--- config.mk ---
export PLATFORM = ihp-sg13g2
export DESIGN_NAME = seg_scan_ctrl
export DESIGN_NICKNAME = d
export VERILOG_FILES = /design/src/rtl/seg_pkg.sv /design/src/rtl/seg_hex_decode.sv /design/src/rtl/seg_scan_ctrl.sv
export SDC_FILE = /design/constraint.sdc
export NUM_CORES = 1
export LEC_CHECK = 0
export BUFFER_PORTS_ARGS = -buffer_cell sg13g2_buf_1
export CAP_MARGIN = 0
export CORE_MARGIN = 18
export CORE_UTILIZATION = 55
export CTS_CLUSTER_DIAMETER = 60
export DETAILED_ROUTE_END_ITERATION = 10
export PLACE_DENSITY = 0.81
export SLEW_MARGIN = 10
export SYNTH_ARGS = -nofsm -noshare
export SYNTH_HDL_FRONTEND = slang
export SYNTH_SLANG_ARGS = --single-unit
--- constraint.sdc ---
create_clock -name clk -period 4 [get_ports clk]
set_input_delay 1.2 -clock clk [delete_from_list [all_inputs] [get_ports clk]]
set_output_delay 1.2 -clock clk [all_outputs]
set_load 0.03 [all_outputs]
--- src/rtl/seg_pkg.sv ---
// Shared glyph table and pin-polarity helper for the
// multiplexed seven-segment scan controller.
package seg_pkg;

   localparam int SEG_W = 7;

   // seg[6:0] = {g,f,e,d,c,b,a}, 1 = lit
   function automatic logic [SEG_W-1:0] hex_glyph(
      input logic [3:0] n
   );
      logic [SEG_W-1:0] g;
      unique case (n)
         4'h0: g = 7'h3F;
         4'h1: g = 7'h06;
         4'h2: g = 7'h5B;
         4'h3: g = 7'h4F;
         4'h4: g = 7'h66;
         4'h5: g = 7'h6D;
         4'h6: g = 7'h7D;
         4'h7: g = 7'h07;
         4'h8: g = 7'h7F;
         4'h9: g = 7'h6F;
         4'hA: g = 7'h77;
         4'hB: g = 7'h7C;
         4'hC: g = 7'h39;
         4'hD: g = 7'h5E;
         4'hE: g = 7'h79;
         4'hF: g = 7'h71;
      endcase
      return g;
   endfunction

   function automatic logic [7:0] seg_pol8(
      input logic [7:0] v,
      input logic       act_low
   );
      return v ^ {8{act_low}};
   endfunction

endpackage

--- src/rtl/seg_hex_decode.sv ---
// Combinational nibble to seven-segment glyph decoder.
module seg_hex_decode
   import seg_pkg::*;
(
   input  logic [3:0]       i_nib,
   output logic [SEG_W-1:0] o_seg
);

   assign o_seg = hex_glyph(i_nib);

endmodule

--- src/rtl/seg_scan_ctrl.sv ---
// Multiplexed seven-segment scan controller with shadowed
// digit data, PWM brightness and per-digit blink.
module seg_scan_ctrl
   import seg_pkg::*;
#(
   parameter int N_DIG   = 8,
   parameter int DIV_W   = 8,
   parameter int BLINK_W = 6,
   parameter int ACT_LOW = 1
) (
   input  logic               clk,
   input  logic               rst,
   input  logic [8*N_DIG-1:0] cell_i,
   input  logic [4*N_DIG-1:0] hex_i,
   input  logic [N_DIG-1:0]   mode_i,
   input  logic [N_DIG-1:0]   en_i,
   input  logic [N_DIG-1:0]   blink_i,
   input  logic [2:0]         bright_i,
   input  logic               load_i,
   output logic               load_ack_o,
   output logic               frame_o,
   output logic [6:0]         seg_o,
   output logic               dp_o,
   output logic [N_DIG-1:0]   an_o
);

   localparam int IDX_W = (N_DIG > 1) ? $clog2(N_DIG) : 1;
   localparam logic [IDX_W-1:0] LAST = IDX_W'(N_DIG - 1);
   localparam logic AL = (ACT_LOW != 0);

   logic [DIV_W-1:0]   r_pre;
   logic [IDX_W-1:0]   r_idx;
   logic [BLINK_W-1:0] r_bcnt;
   logic               r_bon;
   logic               r_pend;
   logic               r_ack;
   logic               r_frame;
   logic [8*N_DIG-1:0] r_cell;
   logic [4*N_DIG-1:0] r_hex;
   logic [N_DIG-1:0]   r_mode;
   logic [N_DIG-1:0]   r_en;
   logic [N_DIG-1:0]   r_blink;
   logic [6:0]         r_seg;
   logic               r_dp;
   logic [N_DIG-1:0]   r_an;

   logic       w_wrap;
   logic       w_fb;
   logic       w_cap;
   logic [7:0] w_cell;
   logic [3:0] w_nib;
   logic       w_mode;
   logic       w_en;
   logic       w_blk;
   logic [7:0] w_an1h;
   logic [6:0] w_glyph;
   logic [6:0] w_seg_ah;
   logic       w_lit;
   logic [7:0] w_pins;
   logic [7:0] w_anp;

   assign w_wrap = &r_pre;
   assign w_fb   = w_wrap && (r_idx == LAST);
   assign w_cap  = w_fb && (r_pend || load_i);

   always_ff @(posedge clk or negedge rst) begin
      if (!rst) begin
         r_pre <= '0;
         r_idx <= '0;
      end else begin
         r_pre <= r_pre + DIV_W'(1);
         if (w_wrap)
            r_idx <= (r_idx == LAST) ? '0 : r_idx + IDX_W'(1);
      end
   end

   // Phase flips once the frame counter rolls over
   always_ff @(posedge clk or negedge rst) begin
      if (!rst) begin
         r_bcnt <= '0;
         r_bon  <= 1'b1;
      end else if (w_fb) begin
         r_bcnt <= r_bcnt + BLINK_W'(1);
         if (&r_bcnt)
            r_bon <= ~r_bon;
      end
   end

   always_ff @(posedge clk or negedge rst) begin
      if (!rst) begin
         r_pend  <= 1'b0;
         r_ack   <= 1'b0;
         r_frame <= 1'b0;
         r_cell  <= '0;
         r_hex   <= '0;
         r_mode  <= '0;
         r_en    <= '0;
         r_blink <= '0;
      end else begin
         r_ack   <= w_cap;
         r_frame <= w_fb;
         if (w_cap) begin
            r_pend  <= 1'b0;
            r_cell  <= cell_i;
            r_hex   <= hex_i;
            r_mode  <= mode_i;
            r_en    <= en_i;
            r_blink <= blink_i;
         end else if (load_i) begin
            r_pend <= 1'b1;
         end
      end
   end

   always_comb begin
      w_cell = '0;
      w_nib  = '0;
      w_mode = 1'b0;
      w_en   = 1'b0;
      w_blk  = 1'b0;
      w_an1h = '0;
      for (int k = 0; k < N_DIG; k++) begin
         if (r_idx == IDX_W'(k)) begin
            w_cell    = r_cell[8*k +: 8];
            w_nib     = r_hex[4*k +: 4];
            w_mode    = r_mode[k];
            w_en      = r_en[k];
            w_blk     = r_blink[k];
            w_an1h[k] = 1'b1;
         end
      end
   end

   seg_hex_decode u_dec (
      .i_nib (w_nib),
      .o_seg (w_glyph)
   );

   // Prescaler zero is the dead slot between digits
   assign w_lit = w_en
               && (r_pre != '0)
               && (r_pre[DIV_W-1 -: 3] <= bright_i)
               && !(w_blk && !r_bon);

   assign w_seg_ah = w_mode ? w_glyph : w_cell[6:0];
   assign w_pins   = seg_pol8(w_lit ? {w_cell[7], w_seg_ah} : 8'h00, AL);
   assign w_anp    = seg_pol8(w_lit ? w_an1h : 8'h00, AL);

   always_ff @(posedge clk or negedge rst) begin
      if (!rst) begin
         r_seg <= {7{AL}};
         r_dp  <= AL;
         r_an  <= {N_DIG{AL}};
      end else begin
         r_seg <= w_pins[6:0];
         r_dp  <= w_pins[7];
         r_an  <= N_DIG'(w_anp);
      end
   end

   assign seg_o      = r_seg;
   assign dp_o       = r_dp;
   assign an_o       = r_an;
   assign load_ack_o = r_ack;
   assign frame_o    = r_frame;

endmodule

--- ihp-sg13g2_excerpts/config.mk ---
# Excerpt of ihp-sg13g2/config.mk
# The design's config.mk overrides what is set with ?=.
export DONT_USE_CELLS += \
sg13g2_lgcp_1 \
sg13g2_sighold \
sg13g2_slgcp_1 \
sg13g2_dfrbp_2
export CORE_MARGIN ?= 17.5
export PLACE_DENSITY ?= 0.65
export MIN_ROUTING_LAYER    ?= Metal2
export MAX_ROUTING_LAYER    ?= Metal5
--- ihp-sg13g2_excerpts/tech.lef ---
# Excerpt of ihp-sg13g2/lef/sg13g2_tech.lef
LAYER Metal1
  TYPE ROUTING ;
  DIRECTION HORIZONTAL ;
  PITCH 0.42 ;
  WIDTH 0.16 ;
END Metal1
LAYER Metal2
  TYPE ROUTING ;
  DIRECTION VERTICAL ;
  PITCH 0.48 ;
  WIDTH 0.20 ;
END Metal2
LAYER Metal3
  TYPE ROUTING ;
  DIRECTION HORIZONTAL ;
  PITCH 0.42 ;
  WIDTH 0.20 ;
END Metal3
LAYER Metal4
  TYPE ROUTING ;
  DIRECTION VERTICAL ;
  PITCH 0.48 ;
  WIDTH 0.20 ;
END Metal4
LAYER Metal5
  TYPE ROUTING ;
  DIRECTION HORIZONTAL ;
  PITCH 0.42 ;
  WIDTH 0.20 ;
END Metal5
# Excerpt of ihp-sg13g2/lef/sg13g2_stdcell.lef
SITE CoreSite
  CLASS CORE ;
  SIZE 0.48 BY 3.78 ;
END CoreSite
--- ihp-sg13g2_excerpts/setRC.tcl ---
# Excerpt of ihp-sg13g2/setRC.tcl
# Resistance in kohm and capacitance in pF, per um of wire. Final timing uses extracted values instead.
set_layer_rc -layer Metal2 -resistance 2.53519E-03 -capacitance 1.69121E-04
set_layer_rc -layer Metal3 -resistance 1.54329E-03 -capacitance 1.82832E-04
set_layer_rc -layer Metal4 -resistance 6.31424E-04 -capacitance 1.66454E-04
set_layer_rc -layer Metal5 -resistance 6.84051E-04 -capacitance 8.57431E-05
set_wire_rc -signal -resistance 2.07259E-03 -capacitance 1.73072E-04
set_wire_rc -clock -resistance 2.48603E-03 -capacitance 1.44812E-04
--- ihp-sg13g2_excerpts/cells.lib ---
/* Excerpt of the cell library that the flow read, with its values unchanged. Cells: for some kinds
   of gate, the type with the most total area after synthesis. Some cells of the worst setup path
   after layout are included. Delay tables are given for some arcs of that path. Of an arc's
   conditions, only those that set its delay on the path are kept. Other cells, attributes and
   tables are omitted. */
/* ihp-sg13g2/lib/sg13g2_stdcell_typ_1p20V_25C.lib */
library (sg13g2_stdcell_typ_1p20V_25C) {
  delay_model : table_lookup;
  capacitive_load_unit (1,pf);
  leakage_power_unit : "1pW";
  time_unit : "1ns";
  voltage_unit : "1V";
  nom_temperature : 25;
  nom_voltage : 1.2;
  operating_conditions (sg13g2_stdcell_typ_1p20V_25C) {
    process : 1;
    temperature : 25;
    voltage : 1.2;
  }
  lu_table_template (TIMING_DELAY_7x7ds1) {
    variable_1 : input_net_transition;
    variable_2 : total_output_net_capacitance;
  }
  cell (sg13g2_and4_1) {
    area : 14.5152;
    pin (X) {
      direction : "output";
      function : "(A*B*C*D)";
      max_capacitance : 0.3;
      timing () {
        related_pin : "C";
        timing_sense : positive_unate;
        timing_type : combinational;
        cell_rise (TIMING_DELAY_7x7ds1) {
          index_1 ("0.0186, 0.0966, 0.174, 0.3294, 0.6408, 1.263, 2.5074");
          index_2 ("0.001, 0.0234, 0.039, 0.0648, 0.108, 0.18, 0.3");
          values ( \
            "0.135677, 0.218892, 0.264012, 0.336482, 0.456441, 0.65585, 0.988265", \
            "0.163985, 0.247489, 0.292928, 0.36531, 0.48539, 0.684994, 1.01794", \
            "0.185561, 0.270213, 0.315775, 0.388469, 0.508559, 0.708161, 1.04128", \
            "0.219531, 0.307341, 0.353256, 0.42628, 0.546785, 0.74646, 1.07889", \
            "0.270197, 0.363509, 0.410133, 0.483019, 0.603446, 0.803371, 1.13614", \
            "0.337828, 0.445484, 0.495133, 0.56716, 0.688023, 0.887675, 1.21953", \
            "0.431613, 0.562597, 0.6174, 0.694354, 0.817206, 1.01706, 1.35046" \
          );
        }
      }
    }
    pin (A) {
      direction : "input";
      capacitance : 0.00236977;
    }
    pin (B) {
      direction : "input";
      capacitance : 0.00249579;
    }
    pin (C) {
      direction : "input";
      capacitance : 0.00249119;
    }
    pin (D) {
      direction : "input";
      capacitance : 0.00249915;
    }
  }
  cell (sg13g2_buf_16) {
    area : 45.36;
    cell_leakage_power : 1385.39;
    pin (X) {
      direction : "output";
      function : "A";
      max_capacitance : 4.8;
    }
    pin (A) {
      direction : "input";
      capacitance : 0.0170499;
    }
  }
  cell (sg13g2_dfrbpq_1) {
    area : 48.9888;
    cell_leakage_power : 510.516;
    pin (Q) {
      direction : "output";
      function : "IQ";
      max_capacitance : 0.3;
    }
    pin (CLK) {
      direction : "input";
      capacitance : 0.00276968;
    }
    pin (D) {
      direction : "input";
      capacitance : 0.00141962;
    }
    pin (RESET_B) {
      direction : "input";
      capacitance : 0.00508666;
    }
    ff (IQ,IQN) {
      clear : "RESET_B'";
      clocked_on : "CLK";
      next_state : "D";
    }
  }
  cell (sg13g2_mux2_1) {
    area : 18.144;
    cell_leakage_power : 246.339;
    pin (X) {
      direction : "output";
      function : "(!S*A0)+(S*A1)";
      max_capacitance : 0.3;
      timing () {
        related_pin : "S";
        timing_sense : negative_unate;
        timing_type : combinational;
        when : "(A0 * !A1)";
        cell_fall (TIMING_DELAY_7x7ds1) {
          index_1 ("0.0186, 0.0966, 0.174, 0.3294, 0.6408, 1.263, 2.5074");
          index_2 ("0.001, 0.0234, 0.039, 0.0648, 0.108, 0.18, 0.3");
          values ( \
            "0.138607, 0.204684, 0.240811, 0.299048, 0.395457, 0.555442, 0.821987", \
            "0.171992, 0.237997, 0.274246, 0.332492, 0.428918, 0.58914, 0.855724", \
            "0.193266, 0.259153, 0.295551, 0.353757, 0.450214, 0.610351, 0.876965", \
            "0.223782, 0.289763, 0.326061, 0.384371, 0.480781, 0.640974, 0.90745", \
            "0.268417, 0.334422, 0.370815, 0.429111, 0.525507, 0.685743, 0.952196", \
            "0.330238, 0.396961, 0.433315, 0.491585, 0.588106, 0.748273, 1.01484", \
            "0.412935, 0.481315, 0.517845, 0.576458, 0.672935, 0.833431, 1.0999" \
          );
        }
      }
    }
    pin (A0) {
      direction : "input";
      capacitance : 0.00278055;
    }
    pin (A1) {
      direction : "input";
      capacitance : 0.00288461;
    }
    pin (S) {
      direction : "input";
      capacitance : 0.00505031;
    }
  }
  cell (sg13g2_xnor2_1) {
    area : 14.5152;
    cell_leakage_power : 194.767;
    pin (Y) {
      direction : "output";
      function : "!(A^B)";
      max_capacitance : 0.3;
    }
    pin (A) {
      direction : "input";
      capacitance : 0.00562179;
    }
    pin (B) {
      direction : "input";
      capacitance : 0.00508831;
    }
  }
}
=== Word-level counts from Yosys, hierarchy flattened ===
Memories as Yosys holds them, arrays and structs flattened.
Index checks and enable logic that the tools add are counted.

* Input bits: 126
* Memories kept: 1
* Flip-flop bits (word level): 157
* Output and inout port bits: 18
* ROM bits: 112
* Word-level logic and storage cells: 98

{| class="wikitable"
|+ Memory list
! memory !! depth !! bits a word !! rd ports !! clocked after Yosys merged registers in !! wr ports !! line !! RTL
|-
| (no name shown) || 16 || 7 || 1 || 0 || 0 || seg_pkg.sv:12 || <nowiki>unique case (n)</nowiki>
|}

* Add/subtract/negate cells: 3
* Order comparisons: 1
* Reductions and logical operators: 14
* Equality and inequality tests: 7
* Multiplexer cells: 54
* Bitwise gates (word level): 3

{| class="wikitable"
|+ Operators by type and width
! cell !! number
|-
| $mux 8 || 10
|-
| $mux 1 || 34
|-
| $mux 4 || 8
|-
| $not 8->8 || 2
|-
| $eq 3x3->1 const B || 4
|-
| $add 8x1->8 const B || 1
|-
| $reduce_and 8->1 || 1
|-
| $reduce_bool 8->1 || 1
|-
| $mux 7 || 1
|-
| $reduce_and 7->1 || 1
|-
| $add 6x1->6 const B || 1
|-
| $eq 3x2->1 const B || 2
|-
| $logic_and 1x1->1 || 6
|-
| $add 3x1->3 const B || 1
|-
| $eq 3x1->1 const B || 1
|-
| $le 3x3->1 || 1
|-
| $logic_not 3->1 || 1
|-
| $mux 3 || 1
|-
| $logic_not 1->1 || 2
|-
| $reduce_bool 2->1 || 1
|-
| $logic_or 1x1->1 || 1
|-
| $not 1->1 || 1
|}

=== Logic depth before layout (Yosys ltp) ===
* Depth after elaboration: 14
* Mapped depth: 10
* Depth with buffers taken out: 6

=== Cells and area by module ===
A second synthesis with hierarchy kept.

* Cell total of the unflattened synthesis: 560
* Area, all modules: 13574.6 sq um

{| class="wikitable"
|+ By module, submodules not included
! module !! sequential area each (sq um) !! area an instance (sq um) !! instances !! cells each
|-
| seg_scan_ctrl || 7691.2 || 13233.7 || 1 || 526
|-
| seg_hex_decode || 0.0 || 340.9 || 1 || 34
|}

=== Least setup slack after synthesis ===
No wires, ideal clock.

* Path type: input port to flip-flop
* Start point: in bright_i[0]
* End point: reg r_seg[4], in the netlist seg_o[4]
* Data arrival time: 1.895 ns
* Required time: 3.862 ns
* Library setup time: 0.138 ns
* Cell stages on the path: 8
* Path buffers: 2
* Path slack: 1.967 ns
* Path through: nor2b_1 -> a21oi_1 -> nor3_1 -> nor3_1 -> o21ai_1 -> buf_1 -> buf_2 -> a221oi_1

* Word-level cells in the longest chain between the ends: 5

{| class="wikitable"
|+ Ends and longest elaborated chain
! what !! line !! RTL
|-
| from (decl) || seg_scan_ctrl.sv:18 || <nowiki>input logic [2:0] bright_i,</nowiki>
|-
| $le 3x3->1 || seg_scan_ctrl.sv:142 || <nowiki>&& (r_pre[DIV_W-1 -: 3] <= bright_i)</nowiki>
|-
| $logic_and 1x1->1 || seg_scan_ctrl.sv:142 ||
|-
| $logic_and 1x1->1 || seg_scan_ctrl.sv:143 || <nowiki>&& !(w_blk && !r_bon);</nowiki>
|-
| $mux 8 || seg_scan_ctrl.sv:146 || <nowiki>assign w_pins = seg_pol8(w_lit ? {w_cell[7], w_seg_ah} : 8'h00, AL);</nowiki>
|-
| $not 8->8 (no source line) || n/a ||
|-
| to (signal assigned) || seg_scan_ctrl.sv:151 || <nowiki>r_seg <= {7{AL}};</nowiki>
|-
| to (signal assigned) || seg_scan_ctrl.sv:155 || <nowiki>r_seg <= w_pins[6:0];</nowiki>
|-
| to (decl) || seg_scan_ctrl.sv:43 || <nowiki>logic [6:0] r_seg;</nowiki>
|}

Every way passes these cells.
A chain may end at the register's enable or synchronous reset.

=== Worst setup path after layout ===
* Start point: reg r_pre[0]
* End point: reg r_cell[41]

* Word-level cells in the longest chain between the ends: 3

{| class="wikitable"
|+ Ends and longest elaborated chain
! what !! line !! RTL
|-
| from (decl) || seg_scan_ctrl.sv:31 || <nowiki>logic [DIV_W-1:0] r_pre;</nowiki>
|-
| from (signal assigned) || seg_scan_ctrl.sv:71 || <nowiki>r_pre <= r_pre + DIV_W'(1);</nowiki>
|-
| $reduce_and 8->1 || seg_scan_ctrl.sv:62 || <nowiki>assign w_wrap = &r_pre;</nowiki>
|-
| $logic_and 1x1->1 || seg_scan_ctrl.sv:63 || <nowiki>assign w_fb = w_wrap && (r_idx == LAST);</nowiki>
|-
| named net w_fb || seg_scan_ctrl.sv:48 || <nowiki>logic w_fb;</nowiki>
|-
| $logic_and 1x1->1 || seg_scan_ctrl.sv:64 || <nowiki>assign w_cap = w_fb && (r_pend || load_i);</nowiki>
|-
| to (signal assigned) || seg_scan_ctrl.sv:104 || <nowiki>r_cell <= cell_i;</nowiki>
|-
| to (decl) || seg_scan_ctrl.sv:38 || <nowiki>logic [8*N_DIG-1:0] r_cell;</nowiki>
|}

The timed path passes the listed nets, and every way through them passes these cells.

=== Cells and area after synthesis, for the excerpt's cell types ===
{| class="wikitable"
|+ Instances and area
! library cell !! number !! area of all instances (sq um)
|-
| dfrbpq_1 || 157 || 7691.2
|-
| mux2_1 || 146 || 2649.0
|-
| buf_16 || 10 || 453.6
|-
| xnor2_1 || 15 || 217.7
|-
| and4_1 || 3 || 43.5
|-
| other types (27) || 224 || 2392.6
|-
| total || 555 || 13447.8
|}

=== Worst setup path after layout, arc by arc ===
Loads are pin plus wire capacitance. Wire resistance can move a delay away from a plain table lookup.

* Path type: flip-flop to flip-flop
* Launch clock arrival: 0.3624 ns

{| class="wikitable"
|+ Arc by arc
! library cell !! arc !! edges !! wire delay to the input (ns) !! input transition (ns) !! load capacitance (pF) !! arc delay (ns) !! output arrival (ns)
|-
| dfrbpq_1 || CLK->Q || rise->rise || 0.0000 || 0.0236 || 0.0268 || 0.2331 || 0.5955
|-
| and4_1 || C->X || rise->rise || 0.0002 || 0.1143 || 0.0197 || 0.2388 || 0.8345
|-
| nand4_1 || D->Y || rise->fall || 0.0002 || 0.1031 || 0.0188 || 0.2547 || 1.0894
|-
| nor3_2 || C->Y || fall->rise || 0.0002 || 0.2377 || 0.0427 || 0.3152 || 1.4047
|-
| nor2b_2 || B_N->Y || rise->rise || 0.0004 || 0.3168 || 0.0424 || 0.3000 || 1.7051
|-
| buf_1 || A->X || rise->rise || 0.0009 || 0.1889 || 0.0252 || 0.1788 || 1.8848
|-
| buf_1 || A->X || rise->rise || 0.0003 || 0.1098 || 0.0265 || 0.1613 || 2.0464
|-
| buf_1 || A->X || rise->rise || 0.0002 || 0.1142 || 0.0393 || 0.1984 || 2.2450
|-
| buf_1 || A->X || rise->rise || 0.0004 || 0.1653 || 0.0507 || 0.2442 || 2.4896
|-
| mux2_1 || S->X || rise->fall || 0.0005 || 0.2114 || 0.0058 || 0.2148 || 2.7049
|}

* Data arrival time: 2.7050 ns
* Required time: 4.2449 ns
* Path slack: 1.5399 ns

==> results.md <==
- Worst-path clk slew: 0.02 ns
- DR iter-0 viols: 257
- R2R Setup Slk: 1.54 ns
- Flops & latches, synth: 157
- WP data required: 4.24 ns
- Post-DRT Antenna Nets: 0
- Ys flop type: dfrbpq_1
- CTS Root Cell: buf_8
- Vias in the first global route: 5436
- Sequential share of the synthesized area: 57.19%
- Netlist cell types: 32
- Crit path launch type: register
- Global route overflow: 0
- Failing checks: fanout limit
- Largest cells by area after synthesis: dfrbpq_1 (57%), mux2_1 (20%), buf_16 (3.4%)
- Critical path class: register to register
- # DRC: 0
- RSZ-0062 raised after global routing: false
- Hold_sp: r_bcnt[3]
- Post-synth top area cell: dfrbpq_1
- CTS Sinks: 157
- Most frequent cell after synthesis: dfrbpq_1
- GP Congestion: 0.5337
- CTS H-tree lvls: 5
- Area Overhead vs Synth: 16.88%
- Final cell utilization of the core: 65.01%
- Post-synth top area share: 57.19%
- Worst flop-to-flop path startpoint: r_pre[0]
- Worst EP arrival: 2.70 ns
- Fmax: 0.4065 GHz
- Die Width: 192.4 um
- Worst Hold End: r_bcnt[3]
- Row cnt: 41
- VDD IR max: 3.463 mV
- Setup_tns: 0 ns
- Cells after Synth: 555
- Post-CTS Resized: 0
- Cells after DPL: 727
- Crit share post-route: 61.50%
- Worst Reg-to-Reg Cells: 9
- CTS Buf Count: 49
- Syn_nets: 681
- Final min period: 2.460 ns
- Leak: 647.5 nW
- R2r endpoint: r_cell[41]
- Synth warn: 1
- Drt total wl: 25.79 mm
- Pwr dens: 247.0 mW/mm^2
- 1st-pass router iterations: 5
- Die area: 0.03701 sq mm
- Gr usage total: 9.361%
- Placed wire-length estimate: 20.06 mm
- WHS Path Cells: 1
- CP endpoint kind: register
- Later-pin clock latency in the skew report: 0.37 ns
- Post-route cell area: 0.01572 sq mm
- Tap Count: 0
- Initial core utilization: 55.62%
- Mapped Area: 0.01345 sq mm
- Max-slew violations: 0
- Longest Clk Path Bufs: 3
- Syn_area_per_cell: 24.23 sq um
- Via density: 6.436
- Core area: 0.02418 sq mm
- Initial antenna violation count: 0
- CP Max Fanout: 8
- Slew Limit Headroom: 81.43%
- Commonest cells in the synthesized netlist: dfrbpq_1 (157), mux2_1 (146), inv_1 (24)
- Wirelength per Cell: 33.10 um
- Die Height: 192.4 um
- DP Area: 0.01420 sq mm
- First-pass GRT wire length: 39.00 mm
- Share of layout cells above drive strength 1: 6.675%
- Skew final: 0.004910 ns
- Layout Cells excl Fill: 779
- Outcome: finished with violations
- Slew @ Worst Pin: 0.4657 ns
- Fin. Hold Viols: 0
- Setup bufs post-CTS: 0
- Hold Crit Class: register to register
- Max cap viols: 0
- Pin count of the biggest net entering global routing: 17
- Post-CTS Hold Fix Bufs: 0
- Via count: 5014
- # diodes: 0
- Max-fanout violation count: 1
- CTS tree: done
- Worst hold margin: 0.2884 ns
- Port bufs: 143
- Nets: 904
- Num ports: 144
- Setup violations, final: 0
==> stage by stage <==
stage	worst slack, ns	power (mW)
floorplan	1.967	2.140
finish	1.540	3.882
CTS	1.564	3.889
detailed placement	1.378	2.196
global placement	1.444	2.194
global route	1.346	3.963
==> placed cells by master, fill, tap and decap left out <==
master,count
buf_1,213
dfrbpq_1,157
mux2_1,146
buf_8,33
inv_1,27
nor2_1,20
nand2_1,16
buf_16,16
a22oi_1,15
nor3_1,15
xnor2_1,15
a221oi_1,13
a21oi_1,13
nor2b_1,11
nor4_1,11
mux4_1,9
nand3_1,9
o21ai_1,8
and2_1,7
nand3b_1,5
xor2_1,4
and4_1,3
a21o_1,2
or2_1,2
nand2b_1,2
nand4_1,2
and3_1,1
or4_1,1
nor3_2,1
nor2b_2,1
or2_2,1
==> critical path, cell delays in order (launching register included) <==
cell and delay (ns):
dfrbpq_1 0.23, and4_1 0.24, nand4_1 0.25, nor3_2 0.32, nor2b_2 0.30, buf_1 0.18, buf_1 0.16, buf_1 0.20
buf_1 0.24, mux2_1 0.21
==> cells by family after synthesis <==
kind of cell,after synthesis,share of synthesized area [%]
flip-flops,157,57.19
buffers and inverters,65,6.895
AND/OR/NAND/NOR,108,7.394
XOR/XNOR,19,2.051
multiplexers,155,22.25
AO/OA/AOI/OAI,51,4.219
==> how the worst max path moves through the flow <==
| stage | cells past startpoint | slack, ns | to | startpoint |
|---|---|---|---|---|
| 2_1_floorplan | 8 | 1.97 | seg_o[4] | bright_i[0] |
| 3_3_place_gp | 8 | 1.44 | r_cell[36] | load_i |
| 3_5_place_dp | 8 | 1.38 | r_cell[41] | load_i |
| 4_1_cts | 9 | 1.56 | r_cell[41] | r_pre[0] |
| 5_1_grt | 9 | 1.35 | r_cell[23] | r_pre[0] |
| 6_report | 9 | 1.54 | r_cell[41] | r_pre[0] |
==> area by class of cell <==
type                       count  area [sq um]
timing repair buffer         213          1546
clock buffer                  49          1504
multi-input combinational    333          4830
inverter                      24         130.6
fill                        1065          8459
clock inverter                 3         16.33
sequential                   157          7691
==> metal layers <==
metal	routed length [um]	vias up	track usage [%]
Metal1	-	2575	-
Metal4	773	3	0.2900
Metal5	15	-	0
Metal3	10770	126	14.03
Metal2	14230	2310	24.28
==> report_power, final <==
group	internal, mW	switching, mW	total [mW]
clock network	1.19	0.517	1.70
logic	0.0224	0.0356	0.0581
registers	2.12	0.00000000000000000319	2.12
total	3.33	0.552	3.88
==> flip-flops by register name, indices dropped and copies added, names as in the netlist, 3 cells and up <==
| name | flops |
|---|---|
| an_o | 8 |
| r_cell | 64 |
| r_pre | 8 |
| r_idx | 3 |
| r_en | 8 |
| r_blink | 8 |
| r_hex | 32 |
| r_bcnt | 6 |
| r_mode | 8 |
| seg_o | 7 |
Note: power is estimated with default switching activity, not from simulation.
